--- src/rtl/cpu_ctrl_pkg.sv ---
// rtl/cpu_ctrl_pkg.sv - shared codes for the multi-cycle CPU control FSM
// Purpose: state codes, instruction classes, opcode/funct constants,
//          ALUOp, PCSrc and RegDst codes, plus small class helpers.
// Ports: none (package).
package cpu_ctrl_pkg;

  typedef enum logic [2:0] {
    S_IF   = 3'b000,
    S_ID   = 3'b001,
    S_EXE  = 3'b010,
    S_MEM  = 3'b011,
    S_WB   = 3'b100,
    S_HALT = 3'b111
  } state_t;

  typedef enum logic [4:0] {
    C_NOP, C_ADD, C_SUB, C_AND, C_OR, C_SLT, C_SLL, C_JR,
    C_ADDI, C_ORI, C_SLTI, C_LW, C_SW, C_BEQ, C_BNE, C_J, C_JAL, C_HALT
  } insn_class_t;

  localparam logic [5:0] OP_RTYPE = 6'b000000;
  localparam logic [5:0] OP_ADDI  = 6'b001000;
  localparam logic [5:0] OP_ORI   = 6'b001101;
  localparam logic [5:0] OP_SLTI  = 6'b001010;
  localparam logic [5:0] OP_LW    = 6'b100011;
  localparam logic [5:0] OP_SW    = 6'b101011;
  localparam logic [5:0] OP_BEQ   = 6'b000100;
  localparam logic [5:0] OP_BNE   = 6'b000101;
  localparam logic [5:0] OP_J     = 6'b000010;
  localparam logic [5:0] OP_JAL   = 6'b000011;

  localparam logic [5:0] FN_ADD = 6'b100000;
  localparam logic [5:0] FN_SUB = 6'b100010;
  localparam logic [5:0] FN_AND = 6'b100100;
  localparam logic [5:0] FN_OR  = 6'b100101;
  localparam logic [5:0] FN_SLT = 6'b101010;
  localparam logic [5:0] FN_SLL = 6'b000000;

  localparam logic [2:0] ALU_ADD = 3'b000;
  localparam logic [2:0] ALU_SUB = 3'b001;
  localparam logic [2:0] ALU_AND = 3'b010;
  localparam logic [2:0] ALU_OR  = 3'b011;
  localparam logic [2:0] ALU_SLT = 3'b100;
  localparam logic [2:0] ALU_SLL = 3'b101;

  localparam logic [1:0] PC_NEXT   = 2'b00;
  localparam logic [1:0] PC_BRANCH = 2'b01;
  localparam logic [1:0] PC_RS     = 2'b10;
  localparam logic [1:0] PC_JUMP   = 2'b11;

  localparam logic [1:0] RD_RT = 2'b00;
  localparam logic [1:0] RD_RD = 2'b01;
  localparam logic [1:0] RD_RA = 2'b10;

  function automatic logic [2:0] alu_op_of(insn_class_t c);
    case (c)
      C_SUB, C_BEQ, C_BNE: return ALU_SUB;
      C_AND:               return ALU_AND;
      C_OR, C_ORI:         return ALU_OR;
      C_SLT, C_SLTI:       return ALU_SLT;
      C_SLL:               return ALU_SLL;
      default:             return ALU_ADD;
    endcase
  endfunction

  // Classes that write the register file in WB.
  function automatic logic writes_reg_wb(insn_class_t c);
    case (c)
      C_ADD, C_SUB, C_AND, C_OR, C_SLT, C_SLL,
      C_ADDI, C_ORI, C_SLTI, C_LW: return 1'b1;
      default:                     return 1'b0;
    endcase
  endfunction

  function automatic logic is_rtype_alu(insn_class_t c);
    case (c)
      C_ADD, C_SUB, C_AND, C_OR, C_SLT, C_SLL: return 1'b1;
      default:                                 return 1'b0;
    endcase
  endfunction

endpackage

--- src/rtl/insn_class_decode.sv ---
// rtl/insn_class_decode.sv - combinational opcode/funct to instruction class
// Purpose: maps the raw instruction fields to insn_class_t; anything not
//          recognised becomes C_NOP.
// Ports: i_opcode, i_funct (instruction fields) -> o_class.
module insn_class_decode
  import cpu_ctrl_pkg::*;
#(
  parameter logic [5:0] HALT_OP  = 6'b111111,
  parameter logic [5:0] JR_FUNCT = 6'b001000
) (
  input  logic [5:0]  i_opcode,
  input  logic [5:0]  i_funct,
  output insn_class_t o_class
);

  always_comb begin
    o_class = C_NOP;
    // HALT_OP is a parameter, so it is tested ahead of the fixed opcodes.
    if (i_opcode == HALT_OP) begin
      o_class = C_HALT;
    end else begin
      case (i_opcode)
        OP_RTYPE: begin
          if (i_funct == JR_FUNCT) begin
            o_class = C_JR;
          end else begin
            case (i_funct)
              FN_ADD:  o_class = C_ADD;
              FN_SUB:  o_class = C_SUB;
              FN_AND:  o_class = C_AND;
              FN_OR:   o_class = C_OR;
              FN_SLT:  o_class = C_SLT;
              FN_SLL:  o_class = C_SLL;
              default: o_class = C_NOP;
            endcase
          end
        end
        OP_ADDI: o_class = C_ADDI;
        OP_ORI:  o_class = C_ORI;
        OP_SLTI: o_class = C_SLTI;
        OP_LW:   o_class = C_LW;
        OP_SW:   o_class = C_SW;
        OP_BEQ:  o_class = C_BEQ;
        OP_BNE:  o_class = C_BNE;
        OP_J:    o_class = C_J;
        OP_JAL:  o_class = C_JAL;
        default: o_class = C_NOP;
      endcase
    end
  end

endmodule

--- src/rtl/multi_cycle_ctrl_fsm.sv ---
// rtl/multi_cycle_ctrl_fsm.sv - multi-cycle CPU control state machine
// Purpose: sequences IF/ID/EXE/MEM/WB/HALT and drives datapath strobes.
// Ports: CLK, Reset (async, active high); opcode, funct, zero, sign in;
//        PCWre, IRWre, InsMemRw, RegWre, RegDst, WrRegDSrc, ExtSel,
//        ALUSrcA, ALUSrcB, ALUOp, DBDataSrc, mRD, mWR, PCSrc, state out.
module multi_cycle_ctrl_fsm
  import cpu_ctrl_pkg::*;
#(
  parameter logic [5:0] HALT_OP  = 6'b111111,
  parameter logic [5:0] JR_FUNCT = 6'b001000
) (
  input  logic       CLK,
  input  logic       Reset,
  input  logic [5:0] opcode,
  input  logic [5:0] funct,
  input  logic       zero,
  input  logic       sign,
  output logic       PCWre,
  output logic       IRWre,
  output logic       InsMemRw,
  output logic       RegWre,
  output logic [1:0] RegDst,
  output logic       WrRegDSrc,
  output logic       ExtSel,
  output logic       ALUSrcA,
  output logic       ALUSrcB,
  output logic [2:0] ALUOp,
  output logic       DBDataSrc,
  output logic       mRD,
  output logic       mWR,
  output logic [1:0] PCSrc,
  output logic [2:0] state
);

  state_t      r_state;
  insn_class_t r_class;
  state_t      w_next;
  insn_class_t w_class;
  logic        w_final;
  logic        w_unused_sign;

  // sign only matters to the ALU's slt path, never to sequencing.
  assign w_unused_sign = sign;

  insn_class_decode #(
    .HALT_OP  (HALT_OP),
    .JR_FUNCT (JR_FUNCT)
  ) u_decode (
    .i_opcode (opcode),
    .i_funct  (funct),
    .o_class  (w_class)
  );

  always_comb begin
    w_next = S_IF;
    case (r_state)
      S_IF:  w_next = S_ID;
      S_ID: begin
        case (r_class)
          C_HALT:                    w_next = S_HALT;
          C_J, C_JAL, C_JR, C_NOP:   w_next = S_IF;
          default:                   w_next = S_EXE;
        endcase
      end
      S_EXE: begin
        case (r_class)
          C_LW, C_SW:   w_next = S_MEM;
          C_BEQ, C_BNE: w_next = S_IF;
          default:      w_next = S_WB;
        endcase
      end
      S_MEM:  w_next = (r_class == C_LW) ? S_WB : S_IF;
      S_WB:   w_next = S_IF;
      S_HALT: w_next = S_HALT;
      default: w_next = S_IF;
    endcase
  end

  // The class is captured only on the IF->ID edge so IR changes later in
  // the instruction cannot disturb sequencing.
  always_ff @(posedge CLK or posedge Reset) begin
    if (Reset) begin
      r_state <= S_IF;
      r_class <= C_NOP;
    end else begin
      r_state <= w_next;
      if (r_state == S_IF) begin
        r_class <= w_class;
      end
    end
  end

  // The instruction's last state is the one that returns to IF; HALT never does.
  assign w_final = (w_next == S_IF);
  assign state   = r_state;

  always_comb begin
    PCWre     = 1'b0;
    IRWre     = 1'b0;
    InsMemRw  = 1'b0;
    RegWre    = 1'b0;
    RegDst    = RD_RT;
    WrRegDSrc = 1'b1;
    DBDataSrc = 1'b0;
    mRD       = 1'b0;
    mWR       = 1'b0;
    PCSrc     = PC_NEXT;
    ExtSel    = (r_class != C_ORI);
    ALUSrcA   = (r_class == C_SLL);
    ALUSrcB   = (r_class == C_ADDI) || (r_class == C_ORI) || (r_class == C_SLTI) ||
                (r_class == C_LW)   || (r_class == C_SW);
    ALUOp     = ((r_state == S_EXE) || (r_state == S_MEM) || (r_state == S_WB)) ?
                alu_op_of(r_class) : ALU_ADD;
    // Reset gates every strobe directly so an in-flight write dies at once.
    if (!Reset) begin
      IRWre    = (r_state == S_IF);
      InsMemRw = (r_state == S_IF);
      PCWre    = w_final;
      case (r_state)
        S_ID: begin
          case (r_class)
            C_J:  PCSrc = PC_JUMP;
            C_JR: PCSrc = PC_RS;
            C_JAL: begin
              PCSrc     = PC_JUMP;
              RegWre    = 1'b1;
              RegDst    = RD_RA;
              WrRegDSrc = 1'b0;
            end
            default: PCSrc = PC_NEXT;
          endcase
        end
        S_EXE: begin
          if (((r_class == C_BEQ) && zero) || ((r_class == C_BNE) && !zero)) begin
            PCSrc = PC_BRANCH;
          end
        end
        S_MEM: begin
          mRD = (r_class == C_LW);
          mWR = (r_class == C_SW);
        end
        S_WB: begin
          RegWre    = writes_reg_wb(r_class);
          RegDst    = is_rtype_alu(r_class) ? RD_RD : RD_RT;
          DBDataSrc = (r_class == C_LW);
        end
        default: ;
      endcase
    end
  end

endmodule

--- config.mk ---
export PLATFORM = asap7
export DESIGN_NAME = multi_cycle_ctrl_fsm
export DESIGN_NICKNAME = d
export VERILOG_FILES = /design/src/rtl/cpu_ctrl_pkg.sv /design/src/rtl/insn_class_decode.sv /design/src/rtl/multi_cycle_ctrl_fsm.sv
export SDC_FILE = /design/constraint.sdc
export NUM_CORES = 1
export LEC_CHECK = 0
export BUFFER_PORTS_ARGS = -buffer_cell BUFx2_ASAP7_75t_R
export CAP_MARGIN = 0
export CORE_AREA = 0.5 0.5 7.3 7.5
export CORNER = WC
export CTS_BUF_LIST = BUFx4_ASAP7_75t_R BUFx8_ASAP7_75t_R
export CTS_CLUSTER_DIAMETER = 50
export DETAILED_ROUTE_END_ITERATION = 12
export DIE_AREA = 0 0 7.8 8
export GPL_TIMING_DRIVEN = 1
export PLACE_DENSITY = 0.59
export SLEW_MARGIN = 15
export SYNTH_ARGS = -nofsm -noshare
export SYNTH_HDL_FRONTEND = slang
export SYNTH_HIERARCHICAL = 1
export SYNTH_MINIMUM_KEEP_SIZE = 0
export SYNTH_SLANG_ARGS = --single-unit
--- constraint.sdc ---
# times in ps, capacitances in fF
create_clock -name CLK -period 360 [get_ports CLK]
set_input_delay 0 -clock CLK [delete_from_list [all_inputs] [get_ports CLK]]
set_output_delay 0 -clock CLK [all_outputs]
set_load 2 [all_outputs]
==> results of run 1 <==
## layer usage
metal	GRT usage (%)	share of wire (%)
M7	0	0
M6	0	0
M5	2.11	2.2
M4	1.37	6.9
M3	17.7	52
M2	17.9	39
## cell type report
| type | count | area, µm² | share of cell area, % |
|---|---|---|---|
| Inverter | 28 | 1.41 | 5.35 |
| Tie cell | 8 | 0.350 | 1.32 |
| Multi-Input combinational cell | 120 | 12.4 | 47.0 |
| Timing Repair Buffer | 82 | 7.44 | 28.1 |
| Clock buffer | 3 | 0.306 | 1.16 |
| Sequential cell | 8 | 3.03 | 11.5 |
| Tap cell | 50 | 1.46 | 5.52 |
## flip-flops by register name, indices dropped and copies added, names as in the netlist
register	count
state	3
r_class	5
## path summary, 6_finish.rpt
| check | to | cells after the start | slack, ps | start |
|---|---|---|---|---|
| worst max-delay path | PCWre | 6 | -58 | r_class[0] |
| worst min-delay path | state[1] | 4 | 5 | Reset |
| worst max register to register | state[2] | 8 | -29 | r_class[0] |
| worst min register to register | r_class[4] | 3 | 142 | r_class[4] |
| max in group asynchronous | r_class[3] | 4 | 326 | Reset |
| min in group CLK | r_class[1] | 4 | 18 | funct[0] |
## worst max-delay path, stage by stage (launching register included)
cell and delay [ps]:
DFFASRHQNx1 91, BUFx6f 39, OR5x1 78, AO32x1 52
AOI21x1 22, AND3x2 46, BUFx6f 25
## synthesized netlist by cell type (all sizes together)
cell type	instances
AO32	5
MAJ	1
NOR2	6
AOI211	1
TIEHI	1
AND2	18
BUF	14
NAND3	1
AND3	20
XNOR2	2
OAI21	1
AOI21	2
AND5	2
OR4	4
OR3	5
XOR2	1
AO221	1
INV	28
OA21	9
AND4	6
OR5	4
AO21	13
OR2	6
NAND2	4
OA211	7
DFFASRHQN	8
AO22	1
## through the flow
step | setup slack (ps) | area (µm²) | hold WS (ps)
finish | -57.9 | 26.4 | 4.76
global route | -66.5 | 26.4 | 6.44
CTS | -56.1 | 25.6 | 4.41
detailed placement | -15.6 | 22.5 | 27.0
global placement | -9.84 | 22.5 | 27.2
floorplan | 8.87 | 18.1 | -11.4
## power by group through the flow
stage	Sequential, µW	Combinational (µW)	Clock, µW
4_1_cts	41.8	255	18.8
5_1_grt	42.6	280	19.7
3_5_place_dp	48.5	196	0
2_1_floorplan	41.4	160	0
3_3_place_gp	48.0	195	0
6_report	42.2	270	18.3
## repair_timing
item	in CTS	in global routing
setup endpoints to repair	19	17
pin swaps	16	8
setup buffers	18	5
hold endpoints to repair	8	0
hold buffers	2	0
resized for setup	44	12
## cells by family after synthesis
family | Yosys count | synth area share, %
xor gates and xnor gates | 3 | 2.71
and+or+nand+nor | 76 | 40.5
DFF | 8 | 17.1
other | 1 | 0.247
AOI/OAI and AO/OA | 40 | 24.1
adders and majority gates | 1 | 0.740
buffers and inverters | 42 | 14.6
## cells in the final DEF (no fill, tap or decap), types with 2 or more instances in the layout
cell / instances
OA21x2: 9
INVx2: 5
XNOR2x2: 2
AND3x2: 3
AO21x1: 13
NOR2x1: 5
INVx1: 20
AND2x4: 3
OR2x2: 6
AND4x1: 6
AO32x1: 5
OA211x2: 7
TIEHIx1: 8
AND3x1: 15
DFFASRHQNx1: 8
AND2x2: 15
OR4x1: 4
BUFx3: 15
AOI21x1: 2
INVx3: 2
OR5x1: 4
NAND2x1: 4
AND3x4: 2
BUFx6f: 17
BUFx4: 3
AND5x1: 2
BUFx2: 50
OR3x1: 5
==> flow_metrics.py, run 1 <==
metrics = {
    "status": {
        "status": "finished with violations",
        "violations": "negative setup slack",
    },
    "grt": {
        "grt_pass1_wl_um": 669,
        "grt_max_degree": 14,
        "grt_pass1_vias": 1654,
        "grt-ovfl-total": 0,
        "globalRouteTotalUtil_pct": 8.15,
    },
    "power": {
        "finalPower_uw": 330,
        "sw_frac_of_total_pct": 39.2,
        "p_sw_uw": 129,
        "pwr-share-seq_pct": 12.8,
        "clockPowerShare_pct": 5.5,
        "vdd_drop_max_mv": 2.83,
        "p_leak_uw": 0.370,
        "pwr_density_cell_nw_per_um2": 12500,
        "internal_power_uw": 201,
        "p_comb_share_pct": 81.7,
    },
    "setup_path": {
        "required_ps": 360,
        "worstPathMaxFanout": 6,
        "cp-end-kind": "primary output",
        "worstSetupPathType": "reg2out",
        "worstSetupStartpointType": "flop",
        "crit_arrival_ps": 418,
    },
    "timing": {
        "worst_pin_slew_ps": 80.6,
        "slew_headroom_pct": 74.8,
        "drv_slew": 0,
        "period_needed_ps": 418,
        "rsz0062_at_grt": "yes",
        "setup_viol": 14,
        "period_share_pct": 116,
        "clock_skew_ps": 2.66,
        "final.setup.tns_ps": -468,
        "hold_viol": 0,
        "fin_ws_ps": -57.9,
        "fmax_mhz": 2390,
    },
    "clocking": {
        "clk_path_buf_depth": 2,
        "cts_inserted_buffers": 3,
        "cts.clk_slew.worst_paths_ps": 20,
        "cts_tree": "built",
        "clkLatencyLatePin_ps": 66,
        "h-tree-depth": 1,
        "cts_root_buf": "BUFx4",
        "clkSinkCount": 8,
    },
    "route": {
        "vias_per_cell": 5.88,
        "vias": 1758,
        "wl_m2_um": 156,
        "first_pass_iters": 4,
        "wl_m4_um": 28,
        "drc": 0,
        "route.m3.wl_um": 210,
        "drtIter0Drc": 28,
        "antenna_left": 0,
        "routedWlPerCell_um": 1.35,
        "postRouteWirelength_um": 404,
    },
    "yosys": {
        "synth-seq-cells": 8,
        "syn_area_um2": 17.7,
        "synth.area.top_cells": "DFFASRHQNx1 17%, AND3x1 8.9%, AND2x2 8.4%",
        "yosysSeqAreaShare_pct": 17.1,
        "yosysTopAreaCell": "DFFASRHQNx1",
        "syn_avg_cell_area_um2": 0.104,
        "ys_types": 34,
        "syn-instance-count": 171,
        "yosys_warnings": 33,
        "synth_top_area_share_pct": 17.1,
    },
    "floorplanning": {
        "io_pins": 37,
        "row_count": 25,
        "die_area_um2": 62.4,
        "core_um2": 45.6,
        "initial_core_util_pct": 38.9,
        "die_w_um": 7.80,
        "die_h_um": 8,
    },
    "placement": {
        "gp_congestion": 0.526,
        "port_buffers": 35,
        "place_inst": 272,
        "hpwl_um": 308,
    },
    "layout": {
        "finalNonFillerCells": 299,
        "diodes": 0,
        "num-fill-cells": 253,
        "layout-drive-gt1-share_pct": 57.8,
        "area_growth_pct": 49.0,
        "finalNetCount": 267,
        "fin_util_pct": 58.0,
    },
    "worst_hold_path": {
        "hold_path_class": "in2async",
    },
    "job": {
        "cap_violations": 0,
    },
}
Power figures use the tool's default switching activity.
==> run 2: changes to the inputs <==
--- a/config.mk
+++ b/config.mk
@@ -14,6 +14,7 @@
 export DETAILED_ROUTE_END_ITERATION = 12
 export DIE_AREA = 0 0 7.8 8
 export GPL_TIMING_DRIVEN = 1
+export MAX_ROUTING_LAYER = M5
 export PLACE_DENSITY = 0.59
 export SLEW_MARGIN = 15
 export SYNTH_ARGS = -nofsm -noshare
==> run 2 against run 1 <==
Effect of this change:
- the run still ends with negative setup slack unresolved
- sequential power rose by 3%
- wire length decreased by 0.25%
- worst setup slack got worse by 8.1 ps
- global-route usage increased by 2.1 points
- count of clock-buffer cells in the layout did not move
- final cell count is 1.0% lower
- flip-flop and latch count unchanged
- first-iteration DRC count increased by 130%
- non-clock buffer count shrank 3
- sequential share of layout area grew 0.11 points
- final area fell by 0.94%
- core utilization shrank 0.54 points
- critical endpoint unchanged
==> flow_metrics.py, run 2 (same netlist as run 1, synthesis figures left out) <==
metrics = {
    "status": {
        "status": "finished with violations",
        "violations": "negative setup slack",
    },
    "setup_path": {
        "crit_arrival_ps": 426,
        "worstSetupPathType": "reg2out",
        "r2r_slack_ps": -40,
        "crit_family": "simple AND/OR/NAND/NOR gates",
        "r2r_cells": 7,
        "crit_cells": 6,
        "worstPathMaxFanout": 5,
        "critical_path_buf_inv_count": 1,
        "required_ps": 360,
        "reg2reg_from": "r_class[0]",
        "slowest_delay_ps": 118,
        "cp_cell_sequence": "NOR2x2, OR4x1, AO32x1, AOI21x1, AND3x2, BUFx6f",
        "critPathSlowestCell": "DFFASRHQNx1",
        "worstSetupStartpointType": "flop",
        "reg2reg_to": "state[2]",
        "cp-end-kind": "primary output",
    },
    "power": {
        "pwr_density_cell_nw_per_um2": 12500,
        "p_leak_uw": 0.364,
        "internal_power_uw": 199,
        "sw_frac_of_total_pct": 39.3,
        "p_comb_share_pct": 81.2,
        "clockPowerShare_pct": 5.6,
        "finalPower_uw": 328,
        "pwr-share-seq_pct": 13.2,
        "p_sw_uw": 129,
        "vdd_drop_max_mv": 2.56,
    },
    "floorplanning": {
        "row_count": 25,
        "die_h_um": 8,
        "die_w_um": 7.80,
        "initial_core_util_pct": 38.9,
        "die_area_um2": 62.4,
        "io_pins": 37,
        "core_um2": 45.6,
    },
    "clocking": {
        "cts_root_buf": "BUFx4",
        "h-tree-depth": 1,
        "clk_path_buf_depth": 2,
        "cts_tree": "built",
        "cts.clk_slew.worst_paths_ps": 20,
        "clkLatencyLatePin_ps": 66,
        "cts_inserted_buffers": 3,
        "clkSinkCount": 8,
    },
    "timing": {
        "hold_viol": 0,
        "slew_headroom_pct": 70.9,
        "whs_ps": 15.3,
        "drv_slew": 0,
        "setup_viol": 15,
        "fin_ws_ps": -66.0,
        "period_needed_ps": 426,
        "fmax_mhz": 2350,
        "period_share_pct": 118,
        "clock_skew_ps": 2.48,
        "worst_pin_slew_ps": 93.1,
        "rsz0062_at_grt": "yes",
    },
    "layout": {
        "fin_util_pct": 57.5,
        "largest_register_ffs": 5,
        "finalNetCount": 264,
        "finalNonFillerCells": 296,
        "area_growth_pct": 47.6,
        "final_cell_mix": "46 x BUFx2, 21 x INVx1, 18 x BUFx3, 15 x AND3x1, 14 x BUFx6f",
        "top_register": "r_class",
        "diodes": 0,
        "layout-drive-gt1-share_pct": 56.9,
        "layout_commonest_cell": "BUFx2",
    },
    "placement": {
        "dp_worst_setup_slack_ps": -16.4,
        "port_buffers": 35,
        "gp_congestion": 0.562,
        "place_inst": 272,
        "hpwl_um": 309,
    },
    "grt": {
        "globalRouteTotalUtil_pct": 10.3,
        "grt-ovfl-total": 0,
        "grt_pass1_vias": 1630,
        "grt_pass1_wl_um": 658,
        "grt_max_degree": 12,
    },
    "job": {
        "cap_violations": 0,
    },
    "worst_hold_path": {
        "hold_path_class": "in2async",
    },
    "route": {
        "vias": 1761,
        "postRouteWirelength_um": 403,
        "drtIter0Drc": 63,
        "vias_per_cell": 5.95,
        "antenna_left": 0,
        "routedWlPerCell_um": 1.36,
        "first_pass_iters": 3,
        "drc": 0,
    },
}
run 2: cell types whose count changed in the layout (fill, tap and decap cells not counted):
cell and delta:
BUFx2 -4, INVx4 +2, INVx5 -1, AND2x4 +2
BUFx3 +3, BUFx4f +1, INVx2 -1, INVx1 +1
INVx3 -1, BUFx6f -3, AND2x2 -2
run 2: worst max-delay path by stage:
stage               startpoint        to
detailed placement  r_class[0]  state[1]
global route        r_class[0]     PCWre
floorplan           r_class[4]     PCWre
CTS                 r_class[0]     PCWre
finish              r_class[0]     PCWre
global placement    r_class[0]  state[1]
run 2: area by class of cell:
type | instances | area [µm²]
Sequential cell | 8 | 3.03
Clock buffer | 3 | 0.306
Inverter | 28 | 1.40
Multi-Input combinational cell | 120 | 12.6
Tie cell | 8 | 0.350
Timing Repair Buffer | 79 | 7.09
Tap cell | 50 | 1.46
Fill cell | 262 | 19.4
run 2: per-layer routing:
metal / routed length, µm / track usage (%) / up-vias
M1: - / - / 738
M2: 155 / 18.1 / 922
M3: 208 / 16.7 / 90
M4: 30 / 1.37 / 11
M5: 9 / 1.97 / 0
M6: 0 / - / 0
M7: 0 / - / -
run 2: repair_timing:
action                                  CTS  global route
setup buffers                            16             6
gates resized for setup                  47            12
pin swaps                                18            14
endpoints found under the hold margin     8             0
hold buffers                              2             0
endpoints found under the setup margin   19            19
run 2: through the flow:
stage	instance area (µm²)	setup TNS (ps)
final	26.2	-489
after global routing	26.2	-647
after CTS	25.4	-403
after detailed placement	22.5	-38.4
after global placement	22.5	-17.2
after floorplan	18.1	0
run 2: worst min-delay path: stages:
cell and delay, ps:
BUFx2 23, BUFx2 30, INVx2 20, BUFx2 48
run 2: power groups by stage:
| stage | combinational (µW) | clock (µW) | sequential [µW] |
|---|---|---|---|
| 2_1_floorplan | 160 | 0 | 41.4 |
| 3_3_place_gp | 195 | 0 | 48.0 |
| 3_5_place_dp | 196 | 0 | 48.6 |
| 4_1_cts | 252 | 18.8 | 43.3 |
| 5_1_grt | 277 | 19.7 | 44.0 |
| 6_report | 266 | 18.3 | 43.5 |
==> run 3: changes to the inputs <==
--- a/config.mk
+++ b/config.mk
@@ -7,12 +7,12 @@
 export LEC_CHECK = 0
 export BUFFER_PORTS_ARGS = -buffer_cell BUFx2_ASAP7_75t_R
 export CAP_MARGIN = 0
-export CORE_AREA = 0.5 0.5 7.3 7.5
+export CORE_AREA = 1 1 7.8 8
 export CORNER = WC
 export CTS_BUF_LIST = BUFx4_ASAP7_75t_R BUFx8_ASAP7_75t_R
 export CTS_CLUSTER_DIAMETER = 50
 export DETAILED_ROUTE_END_ITERATION = 12
-export DIE_AREA = 0 0 7.8 8
+export DIE_AREA = 0 0 8.8 9
 export GPL_TIMING_DRIVEN = 1
 export MAX_ROUTING_LAYER = M5
 export PLACE_DENSITY = 0.59
==> constraint.sdc (replaced) <==
# times in ps, capacitances in fF
create_clock -name CLK -period 465 [get_ports CLK]
set_input_delay 0 -clock CLK [delete_from_list [all_inputs] [get_ports CLK]]
set_output_delay 0 -clock CLK [all_outputs]
set_load 2 [all_outputs]
==> run 3 against run 2 <==
Effect of this change:
- the flow now finishes without violations
- wire length is 6.0% lower
- die area is 27% higher
- non-clock buffer count is 29 lower
- global-route usage is 2.5 points lower
- largest power group unchanged
- sequential power is 18% lower
- power is 40% lower
- core utilization is 8.6 points lower
==> flow_metrics.py, run 3 (same netlist as run 1, synthesis figures left out) <==
metrics = {
    "setup_path": {
        "r2r_slack_ps": 114,
        "crit_path_start": "state[0]",
        "worstSetupStartpointType": "flop",
        "reg2reg_from": "state[0]",
        "required_ps": 465,
        "worstSetupPathType": "reg2out",
        "crit_arrival_ps": 451,
        "reg2reg_to": "state[1]",
        "worstPathMaxFanout": 9,
        "r2r_cells": 4,
        "cp-end-kind": "primary output",
    },
    "timing": {
        "final.setup.tns_ps": 0,
        "slew_headroom_pct": 63.9,
        "fmax_mhz": 2220,
        "worst_pin_slew_ps": 116,
        "clock_skew_ps": 2.56,
        "rsz0062_at_grt": "no",
        "hold_viol": 0,
        "drv_slew": 0,
        "setup_viol": 0,
        "period_needed_ps": 450,
        "period_share_pct": 96.9,
    },
    "placement": {
        "hpwl_um": 305,
        "dpl_cell_area_um2": 21.1,
        "place_inst": 253,
        "gp_congestion": 0.574,
        "port_buffers": 35,
    },
    "clocking": {
        "clkLatencyLatePin_ps": 66,
        "cts.clk_slew.worst_paths_ps": 20,
        "cts_tree": "built",
        "clk_path_buf_depth": 2,
        "cts_inserted_buffers": 3,
        "h-tree-depth": 1,
        "clkSinkCount": 8,
        "cts_root_buf": "BUFx4",
    },
    "layout": {
        "area_growth_pct": 25.6,
        "diodes": 0,
        "top_register": "r_class",
        "finalNetCount": 235,
        "num-fill-cells": 271,
        "finalNonFillerCells": 267,
        "fin_area_um2": 22.3,
        "largest_register_ffs": 5,
        "layout-drive-gt1-share_pct": 48.8,
        "final_cell_mix": "47 x BUFx2, 23 x INVx1, 18 x AND3x1, 17 x AND2x2, 13 x AO21x1",
        "regArea_um2": 3.03,
        "fin_util_pct": 48.9,
        "multi_input_area_um2": 12.1,
        "layout_commonest_cell": "BUFx2",
    },
    "job": {
        "cap_violations": 0,
    },
    "floorplanning": {
        "die_area_um2": 79.2,
        "die_w_um": 8.80,
        "core_um2": 45.6,
        "initial_core_util_pct": 38.9,
        "row_count": 25,
        "io_pins": 37,
        "die_h_um": 9,
    },
    "power": {
        "p_sw_uw": 85.5,
        "internal_power_uw": 113,
        "pwr_density_cell_nw_per_um2": 8910,
        "p_comb_share_pct": 74.9,
        "p_leak_uw": 0.262,
        "pwr-share-seq_pct": 17.9,
        "clockPowerShare_pct": 7.2,
        "sw_frac_of_total_pct": 43.1,
        "vdd_drop_max_mv": 1.72,
    },
    "status": {
        "status": "finished, final reports clean",
    },
    "route": {
        "first_pass_iters": 3,
        "vias_per_cell": 6.04,
        "antenna_left": 0,
        "postRouteWirelength_um": 379,
        "vias": 1612,
        "routedWlPerCell_um": 1.42,
        "drc": 0,
        "drtIter0Drc": 26,
    },
    "grt": {
        "grt_pass1_wl_um": 631,
        "globalRouteTotalUtil_pct": 7.83,
        "grt_pass1_vias": 1539,
        "grt_max_degree": 14,
        "grt-ovfl-total": 0,
    },
    "worst_hold_path": {
        "hold_path_class": "in2async",
    },
}
==> run 3: changes by cell type in the layout (fill, tap and decap cells not counted), sizes merged <==
cell,before,now
BUF,82,53
==> run 3: worst max-delay path by stage <==
stage | end | slack, ps | cells after the start
finish | PCWre | 15 | 6
global route | PCWre | 2 | 6
CTS | PCWre | 0.6 | 6
detailed placement | PCWre | 59 | 6
global placement | PCWre | 62 | 6
floorplan | PCWre | 114 | 5
==> run 3: through the flow <==
step	power (µW)	worst slack (ps)	hold slack (ps)
after detailed placement	173	58.6	27.2
final	198	14.5	5.35
after CTS	192	0.647	4.62
after floorplan	156	114	-11.4
after global routing	207	1.94	6.63
after global placement	171	61.5	26.8
==> run 3: power by group through the flow <==
stage / Clock (µW) / Combinational (µW) / Sequential, µW
after floorplan: 0 / 124 / 32.1
after global routing: 15.0 / 156 / 36.0
final: 14.2 / 149 / 35.5
after global placement: 0 / 127 / 44.5
after CTS: 14.6 / 136 / 41.1
after detailed placement: 0 / 128 / 45.0
==> run 3: critical path, stage by stage, from the launching register on <==
cell and delay, ps:
DFFASRHQNx1 128, INVx1 47, OR5x1 77, AO21x1 43
AND4x1 30, AND3x2 26, BUFx2 32
==> run 3: area by class of cell <==
type / instances / area share, %
well taps: 50 / 6.54
multi-input cells: 120 / 54.2
clock buffers: 3 / 1.37
tie cells: 8 / 1.57
repair buffers: 50 / 16.8
inverters: 28 / 5.89
flip-flops and latches: 8 / 13.6
==> run 3: what timing repair did <==
action / CTS / global route
hold buffers: 2 / 0
setup endpoints to repair: 1 / 1
resized for setup: 0 / 0
hold endpoints to repair: 8 / 0
setup buffers: 4 / 5
==> run 3: routing by layer <==
metal	vias up	wire length, µm	GRT usage (%)
M7	-	0	-
M6	0	0	-
M5	0	11	2.25
M4	11	29	1.15
M3	84	186	12.6
M2	837	152	13.0
M1	680	-	-
